==> src/rtl/seg7_scan_controller_pkg.sv <==
// Shared state encodings and hex segment table for the 7-segment scan controller.
package seg7_scan_controller_pkg;

  typedef enum logic [1:0] {
    SCAN_BLANK0 = 2'd0,
    SCAN_SHOW0  = 2'd1,
    SCAN_BLANK1 = 2'd2,
    SCAN_SHOW1  = 2'd3
  } scan_state_t;

  localparam logic [6:0] SEG_OFF = 7'b1111111;

  // Active-high {g,f,e,d,c,b,a} patterns; element n is hex digit n
  localparam logic [15:0][6:0] HEX_SEG = {
    7'h71, 7'h79, 7'h5E, 7'h39, 7'h7C, 7'h77, 7'h6F, 7'h7F,
    7'h07, 7'h7D, 7'h6D, 7'h66, 7'h4F, 7'h5B, 7'h06, 7'h3F
  };

endpackage

==> src/rtl/seg7_hex_decode.sv <==
// Combinational hex nibble to active-high {g..a} segment pattern.
module seg7_hex_decode
  import seg7_scan_controller_pkg::*;
(
  input  logic [3:0] i_nibble,
  output logic [6:0] o_pattern
);

  assign o_pattern = HEX_SEG[i_nibble];

endmodule

==> src/rtl/seg7_scan_controller.sv <==
// Scans an 8-bit value onto a dual-digit common-segment display with a blanked
// dead time per slot; accepted values wait in a pending register until frame start.
module seg7_scan_controller
  import seg7_scan_controller_pkg::*;
#(
  parameter int REFRESH_DIV = 25000,
  parameter int DEAD_CYCLES = 250
) (
  input  logic       clk,
  input  logic       rst,
  input  logic [7:0] value_in,
  input  logic       value_valid,
  output logic       value_ready,
  input  logic [1:0] blank,
  output logic       seg_a,
  output logic       seg_b,
  output logic       seg_c,
  output logic       seg_d,
  output logic       seg_e,
  output logic       seg_f,
  output logic       seg_g,
  output logic       seg_select,
  output logic       frame_tick
);

  localparam int CW = $clog2(REFRESH_DIV);
  localparam logic [CW-1:0] CNT_LAST  = CW'(REFRESH_DIV - 1);
  localparam logic [CW-1:0] DEAD_LAST = CW'(DEAD_CYCLES - 1);

  generate
    if (REFRESH_DIV < 2 || REFRESH_DIV > (1 << 20)) begin : g_bad_refresh_div
      $error("seg7_scan_controller: REFRESH_DIV out of range 2..2^20");
    end
    if (DEAD_CYCLES < 1 || DEAD_CYCLES >= REFRESH_DIV) begin : g_bad_dead_cycles
      $error("seg7_scan_controller: DEAD_CYCLES out of range 1..REFRESH_DIV-1");
    end
  endgenerate

  scan_state_t   r_state;
  scan_state_t   w_state_nxt;
  logic [CW-1:0] r_cnt;
  logic [7:0]    r_pend;
  logic [7:0]    r_disp;
  logic          r_rdy;
  logic          r_sel;
  logic          r_tick;
  logic [6:0]    r_seg;

  logic          w_slot_end;
  logic          w_dead_end;
  logic          w_show;
  logic          w_digit;
  logic          w_commit;
  logic          w_xfer;
  logic [3:0]    w_nibble;
  logic [6:0]    w_pattern;
  logic [6:0]    w_seg_nxt;

  always_comb begin
    w_slot_end  = (r_cnt == CNT_LAST);
    w_dead_end  = (r_cnt == DEAD_LAST);
    w_state_nxt = r_state;
    w_show      = 1'b0;
    w_digit     = 1'b0;
    case (r_state)
      SCAN_BLANK0: begin
        if (w_dead_end) w_state_nxt = SCAN_SHOW0;
      end
      SCAN_SHOW0: begin
        w_show = 1'b1;
        if (w_slot_end) w_state_nxt = SCAN_BLANK1;
      end
      SCAN_BLANK1: begin
        w_digit = 1'b1;
        if (w_dead_end) w_state_nxt = SCAN_SHOW1;
      end
      SCAN_SHOW1: begin
        w_show  = 1'b1;
        w_digit = 1'b1;
        if (w_slot_end) w_state_nxt = SCAN_BLANK0;
      end
      default: w_state_nxt = SCAN_BLANK0;
    endcase
  end

  assign w_commit  = (r_state == SCAN_BLANK0) && (r_cnt == '0);
  assign w_xfer    = value_valid && r_rdy;
  assign w_nibble  = w_digit ? r_disp[7:4] : r_disp[3:0];
  assign w_seg_nxt = (w_show && !blank[w_digit]) ? ~w_pattern : SEG_OFF;

  seg7_hex_decode u_hex (
    .i_nibble  (w_nibble),
    .o_pattern (w_pattern)
  );

  always_ff @(posedge clk or posedge rst) begin
    if (rst) begin
      r_state <= SCAN_BLANK0;
      r_cnt   <= '0;
    end else begin
      r_state <= w_state_nxt;
      r_cnt   <= w_slot_end ? '0 : r_cnt + 1'b1;
    end
  end

  // r_rdy doubles as "pending empty"; the commit edge frees it so the
  // frame_tick cycle can already accept the next value.
  always_ff @(posedge clk or posedge rst) begin
    if (rst) begin
      r_pend <= 8'h00;
      r_disp <= 8'h00;
      r_rdy  <= 1'b1;
      r_seg  <= SEG_OFF;
      r_sel  <= 1'b0;
      r_tick <= 1'b0;
    end else begin
      if (w_commit && !r_rdy) r_disp <= r_pend;
      if (w_xfer) r_pend <= value_in;
      if (w_xfer) begin
        r_rdy <= 1'b0;
      end else if (w_commit) begin
        r_rdy <= 1'b1;
      end
      r_seg  <= w_seg_nxt;
      r_sel  <= w_digit;
      r_tick <= w_commit;
    end
  end

  assign {seg_g, seg_f, seg_e, seg_d, seg_c, seg_b, seg_a} = r_seg;
  assign seg_select  = r_sel;
  assign frame_tick  = r_tick;
  assign value_ready = r_rdy;

endmodule
==> config.mk <==
export PLATFORM = ihp-sg13g2
export DESIGN_NAME = seg7_scan_controller
export DESIGN_NICKNAME = d
export VERILOG_FILES = /design/src/rtl/seg7_scan_controller_pkg.sv /design/src/rtl/seg7_hex_decode.sv /design/src/rtl/seg7_scan_controller.sv
export SDC_FILE = /design/constraint.sdc
export NUM_CORES = 1
export LEC_CHECK = 0
export BUFFER_PORTS_ARGS = -buffer_cell sg13g2_buf_2
export CORE_UTILIZATION = 52
export CTS_BUF_LIST = sg13g2_buf_16
export CTS_CLUSTER_DIAMETER = 120
export DETAILED_ROUTE_END_ITERATION = 8
export PLACE_DENSITY = 0.78
export SETUP_SLACK_MARGIN = 0.1
export SYNTH_ARGS = -nofsm -noshare
export SYNTH_HDL_FRONTEND = slang
export SYNTH_SLANG_ARGS = --single-unit
==> constraint.sdc <==
create_clock -name clk -period 0.95 [get_ports clk]
set_input_delay 0.0475 -clock clk [delete_from_list [all_inputs] [get_ports clk]]
set_output_delay 0.0475 -clock clk [all_outputs]
set_load 0.03 [all_outputs]
==> ihp-sg13g2_excerpts/config.mk <==
# Some lines of ihp-sg13g2/config.mk
# A value set with ?= is a default, which the design's own settings replace.
export DONT_USE_CELLS += \
sg13g2_lgcp_1 \
sg13g2_sighold \
sg13g2_slgcp_1 \
sg13g2_dfrbp_2
export MIN_ROUTING_LAYER    ?= Metal2
export MAX_ROUTING_LAYER    ?= Metal5
==> ihp-sg13g2_excerpts/tech.lef <==
# Some lines of ihp-sg13g2/lef/sg13g2_tech.lef
LAYER Metal2
  TYPE ROUTING ;
  DIRECTION VERTICAL ;
  PITCH 0.48 ;
  WIDTH 0.20 ;
END Metal2
LAYER Metal3
  TYPE ROUTING ;
  DIRECTION HORIZONTAL ;
  PITCH 0.42 ;
  WIDTH 0.20 ;
END Metal3
LAYER Metal4
  TYPE ROUTING ;
  DIRECTION VERTICAL ;
  PITCH 0.48 ;
  WIDTH 0.20 ;
END Metal4
LAYER Metal5
  TYPE ROUTING ;
  DIRECTION HORIZONTAL ;
  PITCH 0.42 ;
  WIDTH 0.20 ;
END Metal5
# Some lines of ihp-sg13g2/lef/sg13g2_stdcell.lef
SITE CoreSite
  CLASS CORE ;
  SIZE 0.48 BY 3.78 ;
END CoreSite
==> ihp-sg13g2_excerpts/setRC.tcl <==
# Some lines of ihp-sg13g2/setRC.tcl
# kohm/um and pF/um, for estimates until the routed wires are extracted.
set_layer_rc -layer Metal2 -resistance 2.53519E-03 -capacitance 1.69121E-04
set_layer_rc -layer Metal3 -resistance 1.54329E-03 -capacitance 1.82832E-04
set_layer_rc -layer Metal4 -resistance 6.31424E-04 -capacitance 1.66454E-04
set_layer_rc -layer Metal5 -resistance 6.84051E-04 -capacitance 8.57431E-05
set_wire_rc -signal -resistance 2.07259E-03 -capacitance 1.73072E-04
set_wire_rc -clock -resistance 2.48603E-03 -capacitance 1.44812E-04
==> ihp-sg13g2_excerpts/cells.lib <==
/* Parts of the Liberty data used for synthesis and timing (excerpt, values as in the source). It
   holds, for a selection of cell families, the type with the most instances after synthesis of the
   first run. Some cells of the worst setup path after synthesis of the first run are included. Some
   of that path's arcs have their delay table, with only the index points near the path's slews and
   loads. Where several tables fit an arc's edges, the slowest sets its delay; tables that set no
   delay on this path are left out. Further tables are examples, with their first few index points
   only. Other cells, attributes and tables are omitted. */
/* ihp-sg13g2/lib/sg13g2_stdcell_typ_1p20V_25C.lib */
library (sg13g2_stdcell_typ_1p20V_25C) {
  delay_model : table_lookup;
  capacitive_load_unit (1,pf);
  leakage_power_unit : "1pW";
  time_unit : "1ns";
  voltage_unit : "1V";
  input_threshold_pct_fall : 50;
  input_threshold_pct_rise : 50;
  nom_temperature : 25;
  nom_voltage : 1.2;
  output_threshold_pct_fall : 50;
  output_threshold_pct_rise : 50;
  slew_lower_threshold_pct_fall : 20;
  slew_lower_threshold_pct_rise : 20;
  slew_upper_threshold_pct_fall : 80;
  slew_upper_threshold_pct_rise : 80;
  operating_conditions (sg13g2_stdcell_typ_1p20V_25C) {
    process : 1;
    temperature : 25;
    voltage : 1.2;
  }
  lu_table_template (TIMING_DELAY_7x7ds1) {
    variable_1 : input_net_transition;
    variable_2 : total_output_net_capacitance;
  }
  power_lut_template (passive_POWER_7x1ds1) {
    variable_1 : input_transition_time;
  }
  cell (sg13g2_dfrbpq_1) {
    area : 48.9888;
    cell_leakage_power : 510.516;
    pin (Q) {
      direction : "output";
      function : "IQ";
      timing () {
        related_pin : "CLK";
        timing_sense : non_unate;
        timing_type : rising_edge;
        cell_rise (TIMING_DELAY_7x7ds1) {
          index_1 ("0.0186, 0.0966");
          index_2 ("0.001, 0.0234, 0.039");
          values ( \
            "0.156312, 0.221556, 0.264872", \
            "0.193883, 0.259702, 0.303134" \
          );
        }
      }
    }
    pin (CLK) {
      direction : "input";
      capacitance : 0.00276968;
      internal_power () {
        rise_power (passive_POWER_7x1ds1) {
          index_1 ("0.0186, 0.0966, 0.174");
          values ( \
            "0.0110468, 0.0106605, 0.0106869" \
          );
        }
      }
    }
    pin (D) {
      direction : "input";
      capacitance : 0.00141962;
    }
    pin (RESET_B) {
      direction : "input";
      capacitance : 0.00508666;
    }
    ff (IQ,IQN) {
      clear : "RESET_B'";
      clocked_on : "CLK";
      next_state : "D";
    }
  }
  cell (sg13g2_inv_1) {
    area : 5.4432;
    cell_leakage_power : 63.0032;
    pin (Y) {
      direction : "output";
      function : "!(A)";
    }
    pin (A) {
      direction : "input";
      capacitance : 0.00286745;
    }
  }
  cell (sg13g2_mux2_1) {
    area : 18.144;
    cell_leakage_power : 246.339;
    pin (X) {
      direction : "output";
      function : "(!S*A0)+(S*A1)";
    }
    pin (A0) {
      direction : "input";
      capacitance : 0.00278055;
    }
    pin (A1) {
      direction : "input";
      capacitance : 0.00288461;
    }
    pin (S) {
      direction : "input";
      capacitance : 0.00505031;
    }
  }
  cell (sg13g2_nand2_1) {
    area : 7.2576;
    cell_leakage_power : 81.2456;
    pin (Y) {
      direction : "output";
      function : "!(A*B)";
    }
    pin (A) {
      direction : "input";
      capacitance : 0.00288593;
    }
    pin (B) {
      direction : "input";
      capacitance : 0.00297812;
    }
  }
  cell (sg13g2_nand4_1) {
    area : 10.8864;
    pin (Y) {
      direction : "output";
      function : "!(A*B*C*D)";
      timing () {
        related_pin : "D";
        timing_sense : negative_unate;
        timing_type : combinational;
        cell_fall (TIMING_DELAY_7x7ds1) {
          index_1 ("0.0186, 0.0966");
          index_2 ("0.001, 0.0234");
          values ( \
            "0.0829563, 0.26089", \
            "0.108794, 0.289985" \
          );
        }
      }
    }
    pin (A) {
      direction : "input";
      capacitance : 0.00287103;
    }
    pin (B) {
      direction : "input";
      capacitance : 0.00301034;
    }
    pin (C) {
      direction : "input";
      capacitance : 0.00302907;
    }
    pin (D) {
      direction : "input";
      capacitance : 0.00299934;
    }
  }
  cell (sg13g2_nor2b_2) {
    area : 12.7008;
    pin (Y) {
      direction : "output";
      function : "!(A+!B_N)";
      timing () {
        related_pin : "B_N";
        timing_sense : positive_unate;
        timing_type : combinational;
        cell_rise (TIMING_DELAY_7x7ds1) {
          index_1 ("0.0186, 0.0966, 0.174");
          index_2 ("0.001, 0.0468");
          values ( \
            "0.0785573, 0.213982", \
            "0.116584, 0.252127", \
            "0.14183, 0.278166" \
          );
        }
      }
    }
    pin (A) {
      direction : "input";
      capacitance : 0.00567165;
    }
    pin (B_N) {
      direction : "input";
      capacitance : 0.00268047;
    }
  }
  cell (sg13g2_nor3_2) {
    area : 16.3296;
    pin (Y) {
      direction : "output";
      function : "!(A+B+C)";
      timing () {
        related_pin : "B";
        timing_sense : negative_unate;
        timing_type : combinational;
        cell_rise (TIMING_DELAY_7x7ds1) {
          index_1 ("0.174, 0.3294");
          index_2 ("0.001, 0.0468, 0.078");
          values ( \
            "0.103805, 0.324675, 0.46273", \
            "0.121817, 0.374676, 0.516109" \
          );
        }
      }
    }
    pin (A) {
      direction : "input";
      capacitance : 0.00575969;
    }
    pin (B) {
      direction : "input";
      capacitance : 0.0057518;
    }
    pin (C) {
      direction : "input";
      capacitance : 0.00557185;
    }
  }
  cell (sg13g2_xnor2_1) {
    area : 14.5152;
    cell_leakage_power : 194.767;
    pin (Y) {
      direction : "output";
      function : "!(A^B)";
    }
    pin (A) {
      direction : "input";
      capacitance : 0.00562179;
    }
    pin (B) {
      direction : "input";
      capacitance : 0.00508831;
    }
  }
  cell (sg13g2_xor2_1) {
    area : 14.5152;
    pin (X) {
      direction : "output";
      function : "(A^B)";
      timing () {
        related_pin : "B";
        timing_sense : positive_unate;
        timing_type : combinational;
        when : "!A";
        cell_rise (TIMING_DELAY_7x7ds1) {
          index_1 ("0.0186, 0.0966");
          index_2 ("0.001, 0.0234, 0.039");
          values ( \
            "0.0748588, 0.203347, 0.292217", \
            "0.106176, 0.236836, 0.326459" \
          );
        }
      }
    }
    pin (A) {
      direction : "input";
      capacitance : 0.00574527;
    }
    pin (B) {
      direction : "input";
      capacitance : 0.00513561;
    }
  }
}
-- After elaboration in Yosys (flattened, before gate mapping)
Memories as Yosys holds them, arrays and structs flattened.
Cells that the tools add are included.
- bitwise operators: 1
- reductions and logical operators: 12
- order comparisons: 2
- equality and inequality tests: 9
- muxes and demuxes: 15
- $add $sub $neg: 1
- operators by type and width (operator ; count):
    15-bit by 1-bit adder with 15-bit output, second input constant ; 1
    15-bit equality test, second input constant ; 1
    15-bit by 8-bit equality test with 1-bit output, second input constant ; 1
    15-bit zero test ; 1
    15-bit 2-to-1 mux ; 1
    7-bit 2-to-1 mux ; 2
    2-bit 2-to-1 mux ; 4
    2-bit inequality test, second input constant ; 4
    2-bit one-hot mux with 4 select lines ; 1
    7-bit NOT ; 1
    1-bit 2-to-1 mux ; 6
    4-bit by 5-bit < comparator with 1-bit output, second input constant ; 1
    2-bit equality test, second input constant ; 2
    1-bit logical AND ; 4
    4-bit 2-to-1 mux ; 1
    4-bit AND reduction ; 1
    2-bit OR reduction ; 2
    2-bit by 1-bit equality test with 1-bit output, second input constant ; 1
    1-bit zero test ; 2
    2-bit zero test ; 1
    1-bit by 2-bit < comparator with 1-bit output, second input constant ; 1
    2-bit nonzero test ; 1
- memories kept: 1
- input bits: 13
- register bits: 43
- output and inout bits: 10
- logic and storage cells: 49
- ROM bits: 112
- memory list (memory ; depth ; width ; read ports ; clocked after memory_dff ; write ports ; line ; source):
    (name not given) ; 16 ; 7 ; 1 ; 0 ; 0 ; seg7_hex_decode.sv:9 ; assign o_pattern = HEX_SEG[i_nibble];

-- Depth between registers and ports, before layout
Gate-level depths: netlist of the first run.
- word-level depth: 8
- gate-level depth with buffers: 6
- depth with buffers taken out: 4

-- Modules after synthesis
A second synthesis of the first run with hierarchy kept.
- cells, all modules: 177
- area total of the unflattened synthesis: 3675.9 um^2
- by module, submodules not included (module ; times used ; area each (um^2) ; cells an instance ; seq. area each (um^2)):
    seg7_scan_controller ; 1 ; 3293.1 ; 144 ; 2106.5
    seg7_hex_decode ; 1 ; 382.8 ; 33 ; 0.0

-- Worst setup path before layout of the first run
OpenSTA, ideal clock, no wires.
- kind: register -> register
- start point: register r_cnt[5]
- end point: register r_cnt[12]
- setup slack: -33 ps
- cell stages (with the launch flop): 5
- library setup time: 124 ps
- required time: 826 ps
- arrival: 859 ps
- buffers on the path: 0
- cell sequence: dfrbpq_1 > nand4_1 > nor3_2 > nor2b_2 > xor2_1
- cells in the longest elaborated chain, start to end: 2
- ends and longest elaborated chain (what ; line ; source):
    start, declared ; seg7_scan_controller.sv:41 ; logic [CW-1:0] r_cnt;
    start signal, assigned ; seg7_scan_controller.sv:102 ; r_cnt <= w_slot_end ? '0 : r_cnt + 1'b1;
    15-bit by 1-bit adder with 15-bit output or 15-bit equality test (tied branches) ; seg7_scan_controller.sv:102, seg7_scan_controller.sv:60 ;
    15-bit 2-to-1 mux * ; seg7_scan_controller.sv:102 ;
Every way passes the cells marked *; elsewhere a longest branch is shown, timed or not.
A chain may end at the register's enable or synchronous reset.

-- Worst setup path after layout of the first run
- start point: register r_cnt[3]
- end point: register r_cnt[13]
The elaborated chain is that of the path after synthesis.

-- Cells and area after synthesis of the first run, for the excerpt's cell types
- cells by type (cell ; count ; area (um^2)):
    dfrbpq_1 ; 43 ; 2106.5
    mux2_1 ; 19 ; 344.7
    inv_1 ; 16 ; 87.1
    xnor2_1 ; 12 ; 174.2
    nand2_1 ; 10 ; 72.6
    xor2_1 ; 4 ; 58.1
    nand4_1 ; 4 ; 43.5
    nor3_2 ; 1 ; 16.3
    nor2b_2 ; 1 ; 12.7
    types not in the excerpt (22) ; 73 ; 729.4
    total ; 183 ; 3645.1

-- Worst setup path after synthesis of the first run, arc by arc
OpenSTA, ideal clock, no wires.
- kind: register -> register
- launch clock arrival: 0.0000 ns
- arcs (cell ; timing arc ; edges ; slew at the input (ns) ; load (pF) ; arc delay (ns) ; arrival at the output (ns)):
    dfrbpq_1 ; CLK->Q ; rise->rise ; 0.0000 ; 0.0202 ; 0.2033 ; 0.2033
    nand4_1 ; D->Y ; rise->fall ; 0.0911 ; 0.0177 ; 0.2418 ; 0.4451
    nor3_2 ; B->Y ; fall->rise ; 0.2266 ; 0.0141 ; 0.1764 ; 0.6214
    nor2b_2 ; B_N->Y ; rise->rise ; 0.1441 ; 0.0052 ; 0.1446 ; 0.7660
    xor2_1 ; B->X ; rise->rise ; 0.0582 ; 0.0014 ; 0.0931 ; 0.8592
- arrival: 0.8592 ns
- required time: 0.8263 ns
- setup slack: -0.0329 ns

==> summary.md, run 1 <==
| Metric | Value |
|---|---|
| Power Total | `0.004551 W` |
| RSZ-0062 raised after global routing | `yes` |
| Initial antenna violation count | `0` |
| Slew Limit Fails | `0` |
| Fin crit period | `1074 ps` |
| Final antenna-violating net count | `0` |
| Worst Path Max Fanout | `4` |
| IO Port Bufs | `22` |
| Largest area contributor in the netlist | `dfrbpq_1` |
| Worst Hold Class | `in -> reg` |
| Post-synthesis xor/xnor area fraction | `6.371%` |
| PwrDens | `897.2 nW/um^2` |
| GRT Metal2 Usage | `17.12%` |
| Post-Layout Cell Count | `281` |
| Failing checks | `negative setup slack` |
| Die ar. | `14,100 sq um` |
| Initial DRC count | `168` |
| Vias in the first global route | `1,627` |
| Max-fanout violation count | `0` |
| Outcome | `finished, violations left` |
| # IOs | `23` |
| Worst-Margin Slew | `217.2 ps` |
| Post-Syn Instances | `183` |
| Wirelength per Cell | `24.84 microns` |
| CTS tree | `done` |
| Post-synthesis sequential area ratio | `57.79%` |
| CTS Buffer Depth | `2` |
| # diodes | `0` |
| DIE WIDTH | `118.7 microns` |
| Main synth FF type | `dfrbpq_1` |
| Die H | `118.7 microns` |
| FF+latch area | `2125 sq um` |
| Vias | `1,707` |
| Synth area leaders | `dfrbpq_1, mux2_1, xnor2_1` |
| Mux contribution to synthesized area | `9.458%` |
| MaxCap Viol Count | `0` |
| Fmax | `930.9 MHz` |
| Final nets | `289` |
| Yosys warns | `1` |
| Setup TNS | `-2276 ps` |
| Final hold violations | `0` |
| GRT Total Usage | `6.467%` |
| Fillers | `259` |
| Area delta synth->final | `39.17%` |
| Leak | `139.5 nW` |
| Cell variety after synth | `31` |
| DRC | `0` |
| Startpoint types | `flip-flop` |
| Global placement routability congestion | `0.4796` |
| Number of H-tree levels | `3` |
| GR Layer Usage Metal3 | `9.668%` |
| Relative slew slack | `91.34%` |
| CTS Buf Count | `9` |
| Endpoints failing setup | `28` |
| Area fraction of the dominant cell type after synthesis | `57.79%` |
| Drt first pass iters | `4` |
| GRT overflow | `0` |
| Routed WL | `6.981 mm` |
| VDD IR max | `7724 uV` |
| Crit path DAT | `1120 ps` |
| Post-synthesis simple-gate area fraction | `16.58%` |
| Cell area after synthesis | `3645 sq um` |
| Clock slew at reported path FFs | `20 ps` |
| GRT busiest layer | `Metal2` |
| Post-DP HPWL | `4.171 mm` |
| Yosys reg bits | `43` |
| Multi-input gate area | `1519 sq um` |
| Core ar. | `6592 sq um` |
| # rows | `21` |
| First-pass GRT wire length | `9.900 mm` |
| Kind of critical path | `reg -> reg` |
| Compound-Gate Fraction of Synth Area | `4.728%` |
| Cts hold-fix bufs | `0` |
| Metal4 usage | `0%` |
| Clk Latency, worst-skew pair | `160 ps` |
| Final WS setup | `-124.3 ps` |
| Share of layout cells above drive strength 1 | `36.30%` |
| Largest net degree at the start of global routing | `9` |
| CTS sink cnt | `43` |
| Main combinational cell family by area after synthesis | `simple AND/OR/NAND/NOR gates` |
| Crit share post-route | `113.1%` |
| Synthesized Nets | `196` |
| Avg Synthesized Cell Area | `19.92 sq um` |
| Clk Tree Root Cell | `buf_16` |
| Tap cells | `0` |
| Setup crit end kind | `flip-flop` |
| Initial Utilization | `55.30%` |
| DR vias/cell | `6.075` |
| Clock Skews | `2.939 ps` |
| CP Data Required Time | `990 ps` |
| Placed cells | `242` |
power breakdown:
group | internal [W] | switching [W]
combinational | 0.0000374 | 0.0000330
sequential | 0.00248 | 0.0000137
clock | 0.00140 | 0.000590
total | 0.00391 | 0.000637
cell families (layout without fill, tap and decap cells):
| group | count (synthesis) | in the layout |
|---|---|---|
| simple gates | 64 | 64 |
| flops | 43 | 43 |
| buf+inv | 25 | 123 |
| mux | 19 | 19 |
| compound gates | 16 | 16 |
| xor+xnor | 16 | 16 |
critical path, stage by stage (launching register included):
cell	delay (ps)
dfrbpq_1	180
buf_2	90
nand4_1	150
buf_4	130
buf_1	90
nor4_2	140
xnor2_1	130
nor2_2	50
state kept, by name, summed over array words and instances, names as in the netlist:
register	flops
r_pend	8
r_cnt	15
r_disp	8
r_seg	7
seg_select	1
r_state	2
value_ready	1
frame_tick	1
worst paths after layout:
check,from,endpoint,slack [ps],cells after the start
max,r_cnt[3]$_DFF_PP0_,r_cnt[13]$_DFF_PP0_,-120,7
min,value_valid,value_ready$_DFFE_PP1P_,70,3
max reg2reg,r_cnt[3]$_DFF_PP0_,r_cnt[13]$_DFF_PP0_,-120,7
min reg2reg,r_pend[2]$_DFFE_PP0P_,r_disp[2]$_DFFE_PP0P_,310,1
max in group asynchronous,rst,r_seg[2]$_DFF_PP1_,520,3
min in group asynchronous,rst,r_state[1]$_DFFE_PP0P_,270,3
cell type report:
class	count	share of cell area (%)
Clock inverter	7	0.7511
Clock buffer	9	8.047
Multi-Input combinational cell	115	29.94
Timing Repair Buffer	91	17.53
Inverter	16	1.860
Sequential cell	43	41.88
layer usage:
layer	share of wire [%]	vias to the layer above	routed length (microns)
Metal1	-	855	-
Metal2	54	771	3752
Metal3	41	81	2841
Metal4	5.5	0	386
Metal5	0	-	0
layout by cell type, fill, tap and decap left out, types with 2 or more instances in the layout:
| cell | netlist | layout |
|---|---|---|
| a221oi_1 | 4 | 4 |
| nor3_1 | 9 | 3 |
| o21ai_1 | 7 | 7 |
| mux2_2 | 0 | 3 |
| nor2b_2 | 1 | 3 |
| buf_4 | 2 | 5 |
| nor2_2 | 1 | 8 |
| buf_1 | 5 | 44 |
| inv_1 | 16 | 21 |
| a21oi_1 | 3 | 2 |
| nor3_2 | 1 | 7 |
| nor4_2 | 1 | 6 |
| xor2_1 | 4 | 4 |
| and3_1 | 2 | 2 |
| buf_8 | 1 | 8 |
| nand2b_2 | 0 | 2 |
| dfrbpq_2 | 0 | 10 |
| nand2_2 | 0 | 3 |
| buf_16 | 0 | 9 |
| mux2_1 | 19 | 16 |
| nand4_1 | 4 | 4 |
| nand3_1 | 6 | 6 |
| nand2_1 | 10 | 7 |
| nor2b_1 | 6 | 4 |
| nand2b_1 | 5 | 3 |
| buf_2 | 1 | 34 |
| xnor2_1 | 12 | 12 |
| nor2_1 | 9 | 2 |
| dfrbpq_1 | 43 | 33 |
through the flow:
step | utilization, % | area [sq um] | setup slack (ps) | hold WS (ps)
2_1_floorplan | - | 3723 | 11.22 | 155.3
3_3_place_gp | 63.14 | 4162 | -54.91 | 233.2
3_5_place_dp | 63.14 | 4162 | -83.61 | 233.0
4_1_cts | 74.07 | 4883 | -98.91 | 61.56
5_1_grt | 76.96 | 5073 | -190.8 | 64.10
6_report | 76.96 | 5073 | -124.3 | 69.02
cells in the mapped netlist (3+ instances only):
cell,instances
nor2b_1,6
nand4_1,4
o21ai_1,7
inv_1,16
nor2_1,9
mux2_1,19
xor2_1,4
nand2_1,10
nor3_1,9
dfrbpq_1,43
a21oi_1,3
xnor2_1,12
nor4_1,5
buf_1,5
nand2b_1,5
nand3_1,6
a221oi_1,4
repair_timing:
item / 4_1_cts / 5_1_grt
hold endpoints to repair: 0 / 0
setup endpoints to repair: 29 / 31
setup buffers: 13 / 10
pin swaps: 17 / 13
resized for setup: 31 / 20
Power figures use the tool's default switching activity.
==> run 2: changes to the inputs <==
--- a/config.mk
+++ b/config.mk
@@ -11,6 +11,7 @@
 export CTS_CLUSTER_DIAMETER = 120
 export DETAILED_ROUTE_END_ITERATION = 8
 export PLACE_DENSITY = 0.78
+export REMOVE_ABC_BUFFERS = 1
 export SETUP_SLACK_MARGIN = 0.1
 export SYNTH_ARGS = -nofsm -noshare
 export SYNTH_HDL_FRONTEND = slang
==> run 2 against run 1 <==
  * The run still ends with negative setup slack unresolved
  * Critical path depth decreased by 2
  * Cell count increased by 7.5%
  * Combinational power increased by 10%
  * Clock power about the same
  * Power about the same
  * Clock skew increased by 2.1 ps
  * Sequential cell count unchanged
  * Global-route usage increased by 0.34 points
  * Sequential share of layout area decreased by 2.4 points
  * Hold slack improved by 6.5 ps
  * Critical endpoint is now r_disp[3]$_DFFE_PP0P_
==> summary.md, run 2 (same netlist as run 1, synthesis figures left out) <==
| Metric | Value |
|---|---|
| Outcome | `finished, violations left` |
| Failing checks | `negative setup slack` |
| Slew Limit Fails | `0 (unchanged)` |
| CP Data Required Time | `990 ps (about the same)` |
| Worst Hold End | `r_pend[3]$_DFFE_PP0P_` |
| Clock slew at reported path FFs | `20 ps (about the same)` |
| MaxCap Viol Count | `0 (unchanged)` |
| DIE WIDTH | `118.7 microns (unchanged)` |
| Initial Utilization | `55.30% (unchanged)` |
| Util after Layout | `81.53% (+4.6 points)` |
| Final nets | `312 (+8.0%)` |
| GRT overflow | `0 (unchanged)` |
| Fillers | `186 (-28%)` |
| Vias in the first global route | `1,677 (+3.1%)` |
| Routed WL | `8.429 mm (+21%)` |
| Final antenna-violating net count | `0 (unchanged)` |
| Relative slew slack | `92.11% (+0.77 points)` |
| Core ar. | `6592 sq um (unchanged)` |
| Post-DP HPWL | `4.314 mm (+3.4%)` |
| Final WS setup | `-162.5 ps (-38.23 ps)` |
| Sw Ratio | `14.05% (+0.055 points)` |
| Largest net degree at the start of global routing | `9 (unchanged)` |
| VDD IR max | `11,850 uV (+53%)` |
| Sw Pwr | `0.0006400 W (+0.45%)` |
| Min-delay src | `value_in[3]` |
| Post-DP Area | `4209 sq um (+1.1%)` |
| Crit share post-route | `117.1% (+4.0 points)` |
| CTS sink cnt | `43 (unchanged)` |
| R2R Setup Slk | `-160 ps (-40 ps)` |
| Top flop regs | `r_cnt x15, r_disp x8, r_pend x8` |
| Highest-count cells in the layout ignoring fill and taps | `buf_1, buf_2, dfrbpq_1, inv_1, mux2_1` |
| CTS Buffer Depth | `2 (unchanged)` |
| # IOs | `23 (unchanged)` |
| Wirelength per Cell | `27.91 microns (+12%)` |
| PwrDens | `847.4 nW/um^2 (-5.5%)` |
| Crit path DAT | `1150 ps (+30 ps)` |
| Largest Register | `r_cnt` |
| Kind of critical path | `reg -> reg` |
| Tap cells | `0 (unchanged)` |
| Clk network pwr share | `43.5% (-0.2 points)` |
| Gate power share | `1.7% (+0.2 points)` |
| Initial DRC count | `153 (-8.9%)` |
| CTS Buf Count | `9 (unchanged)` |
| Die ar. | `14,100 sq um (unchanged)` |
| RSZ-0062 raised after global routing | `yes` |
| Vias | `1,874 (+9.8%)` |
| Clk Tree Root Cell | `buf_16` |
| Cts hold-fix bufs | `0 (unchanged)` |
| DR vias/cell | `6.205 (+2.1%)` |
| Clock Skews | `5.021 ps (+2.082 ps)` |
| DRC | `0 (unchanged)` |
| Number of H-tree levels | `3 (unchanged)` |
| Setup crit end kind | `flip-flop` |
| Final hold violations | `0 (unchanged)` |
| Total internal power | `0.003914 W (about the same)` |
| Largest register FFs | `15 (unchanged)` |
| Clk Latency, worst-skew pair | `160 ps (about the same)` |
| Leak | `137.9 nW (-1.1%)` |
| Leading cell type in the layout, fill and taps excluded | `buf_1` |
| Hold Crit Depth | `2 (-1)` |
| Die H | `118.7 microns (unchanged)` |
| Fin crit period | `1112 ps (+38.23 ps)` |
| Seq pwr share | `54.8% (about the same)` |
| Worst Hold Class | `in -> reg` |
| Max-fanout violation count | `0 (unchanged)` |
| Startpoint types | `flip-flop` |
| Worst-Margin Slew | `197.9 ps (-19.25 ps)` |
| FF+latch area | `2119 sq um (-0.26%)` |
| Worst R2R Path Depth | `5 (-2)` |
| Worst Path Max Fanout | `8 (+4)` |
| RR Endpoint | `r_disp[3]$_DFFE_PP0P_` |
| Min Hold Slack | `75.50 ps (+6.481 ps)` |
| Drt first pass iters | `4 (unchanged)` |
| First-pass GRT wire length | `10.56 mm (+6.6%)` |
| # rows | `21 (unchanged)` |
| Multi-input gate area | `1520 sq um (+0.12%)` |
| Power Total | `0.004554 W (about the same)` |
| Global placement routability congestion | `0.4900 (+2.2%)` |
| Initial antenna violation count | `0 (unchanged)` |
| Fmax | `898.9 MHz (-3.4%)` |
| Area delta synth->final | `47.44%` |
| CTS tree | `done` |
| Final Instance Area | `5374 sq um (+5.9%)` |
| Reg-to-Reg Start | `r_cnt[10]$_DFF_PP0_` |
| # diodes | `0 (unchanged)` |
| IO Port Bufs | `22 (unchanged)` |
| GRT Total Usage | `6.810% (+0.34 points)` |
| Share of layout cells above drive strength 1 | `37.42% (+1.1 points)` |
| Endpoints failing setup | `30 (+7.1%)` |
==> run 2: cell count changes in the layout (fill, tap and decap cells not counted), sizes merged <==
cell	delta
buf	+23
inv	-2
==> run 2: per-layer routing <==
layer	track usage, %	vias to the layer above	routed length (microns)
Metal3	9.617	112	3300
Metal5	0	-	0
Metal4	0.5056	0	769
Metal2	18.27	867	4358
Metal1	-	895	-
==> run 2: timing repair <==
item | in CTS | in global routing
pin swaps | 16 | 26
resized for setup | 29 | 47
endpoints found under the setup margin | 29 | 32
setup buffers | 18 | 18
==> run 2: worst max-delay path by stage <==
| stage | startpoint | end | slack, ps | depth (start not counted) |
|---|---|---|---|---|
| floorplan | r_cnt[9]$_DFF_PP0_ | r_disp[0]$_DFFE_PP0P_ | -310 | 4 |
| global placement | r_state[0]$_DFFE_PP0P_ | r_disp[1]$_DFFE_PP0P_ | -90 | 5 |
| detailed placement | r_cnt[8]$_DFF_PP0_ | r_state[1]$_DFFE_PP0P_ | -130 | 5 |
| CTS | r_cnt[12]$_DFF_PP0_ | r_disp[2]$_DFFE_PP0P_ | -100 | 5 |
| global route | r_cnt[10]$_DFF_PP0_ | r_disp[3]$_DFFE_PP0P_ | -250 | 5 |
| finish | r_cnt[10]$_DFF_PP0_ | r_disp[3]$_DFFE_PP0P_ | -160 | 5 |
==> run 2: cell type report <==
cell class,instances,area share (%)
Clock buffer,9,7.596
Inverter,16,1.621
Clock inverter,5,0.5064
Multi-Input combinational cell,115,28.29
Sequential cell,43,39.43
Timing Repair Buffer,114,22.55
==> run 2: worst max-delay path: stages (launching register included) <==
cell      delay, ps
dfrbpq_1        190
nor4_2          180
and3_1          180
nand4_1         160
buf_4           140
mux2_1          150
==> run 2: power by group through the flow <==
stage          combinational, W  clock, W  sequential, W
4_1_cts               0.0000765   0.00197        0.00250
5_1_grt               0.0000849   0.00207        0.00250
3_5_place_dp          0.0000759         0        0.00251
6_report              0.0000779   0.00198        0.00250
3_3_place_gp          0.0000722         0        0.00251
2_1_floorplan         0.0000391         0        0.00250
==> run 2: stage by stage <==
step	setup slack (ps)	setup TNS, ps	std cells
floorplan	-312.9	-5606	174
global placement	-91.65	-1410	252
detailed placement	-133.3	-2486	252
CTS	-96.18	-1131	284
global route	-246.5	-5219	302
finish	-162.5	-3188	302
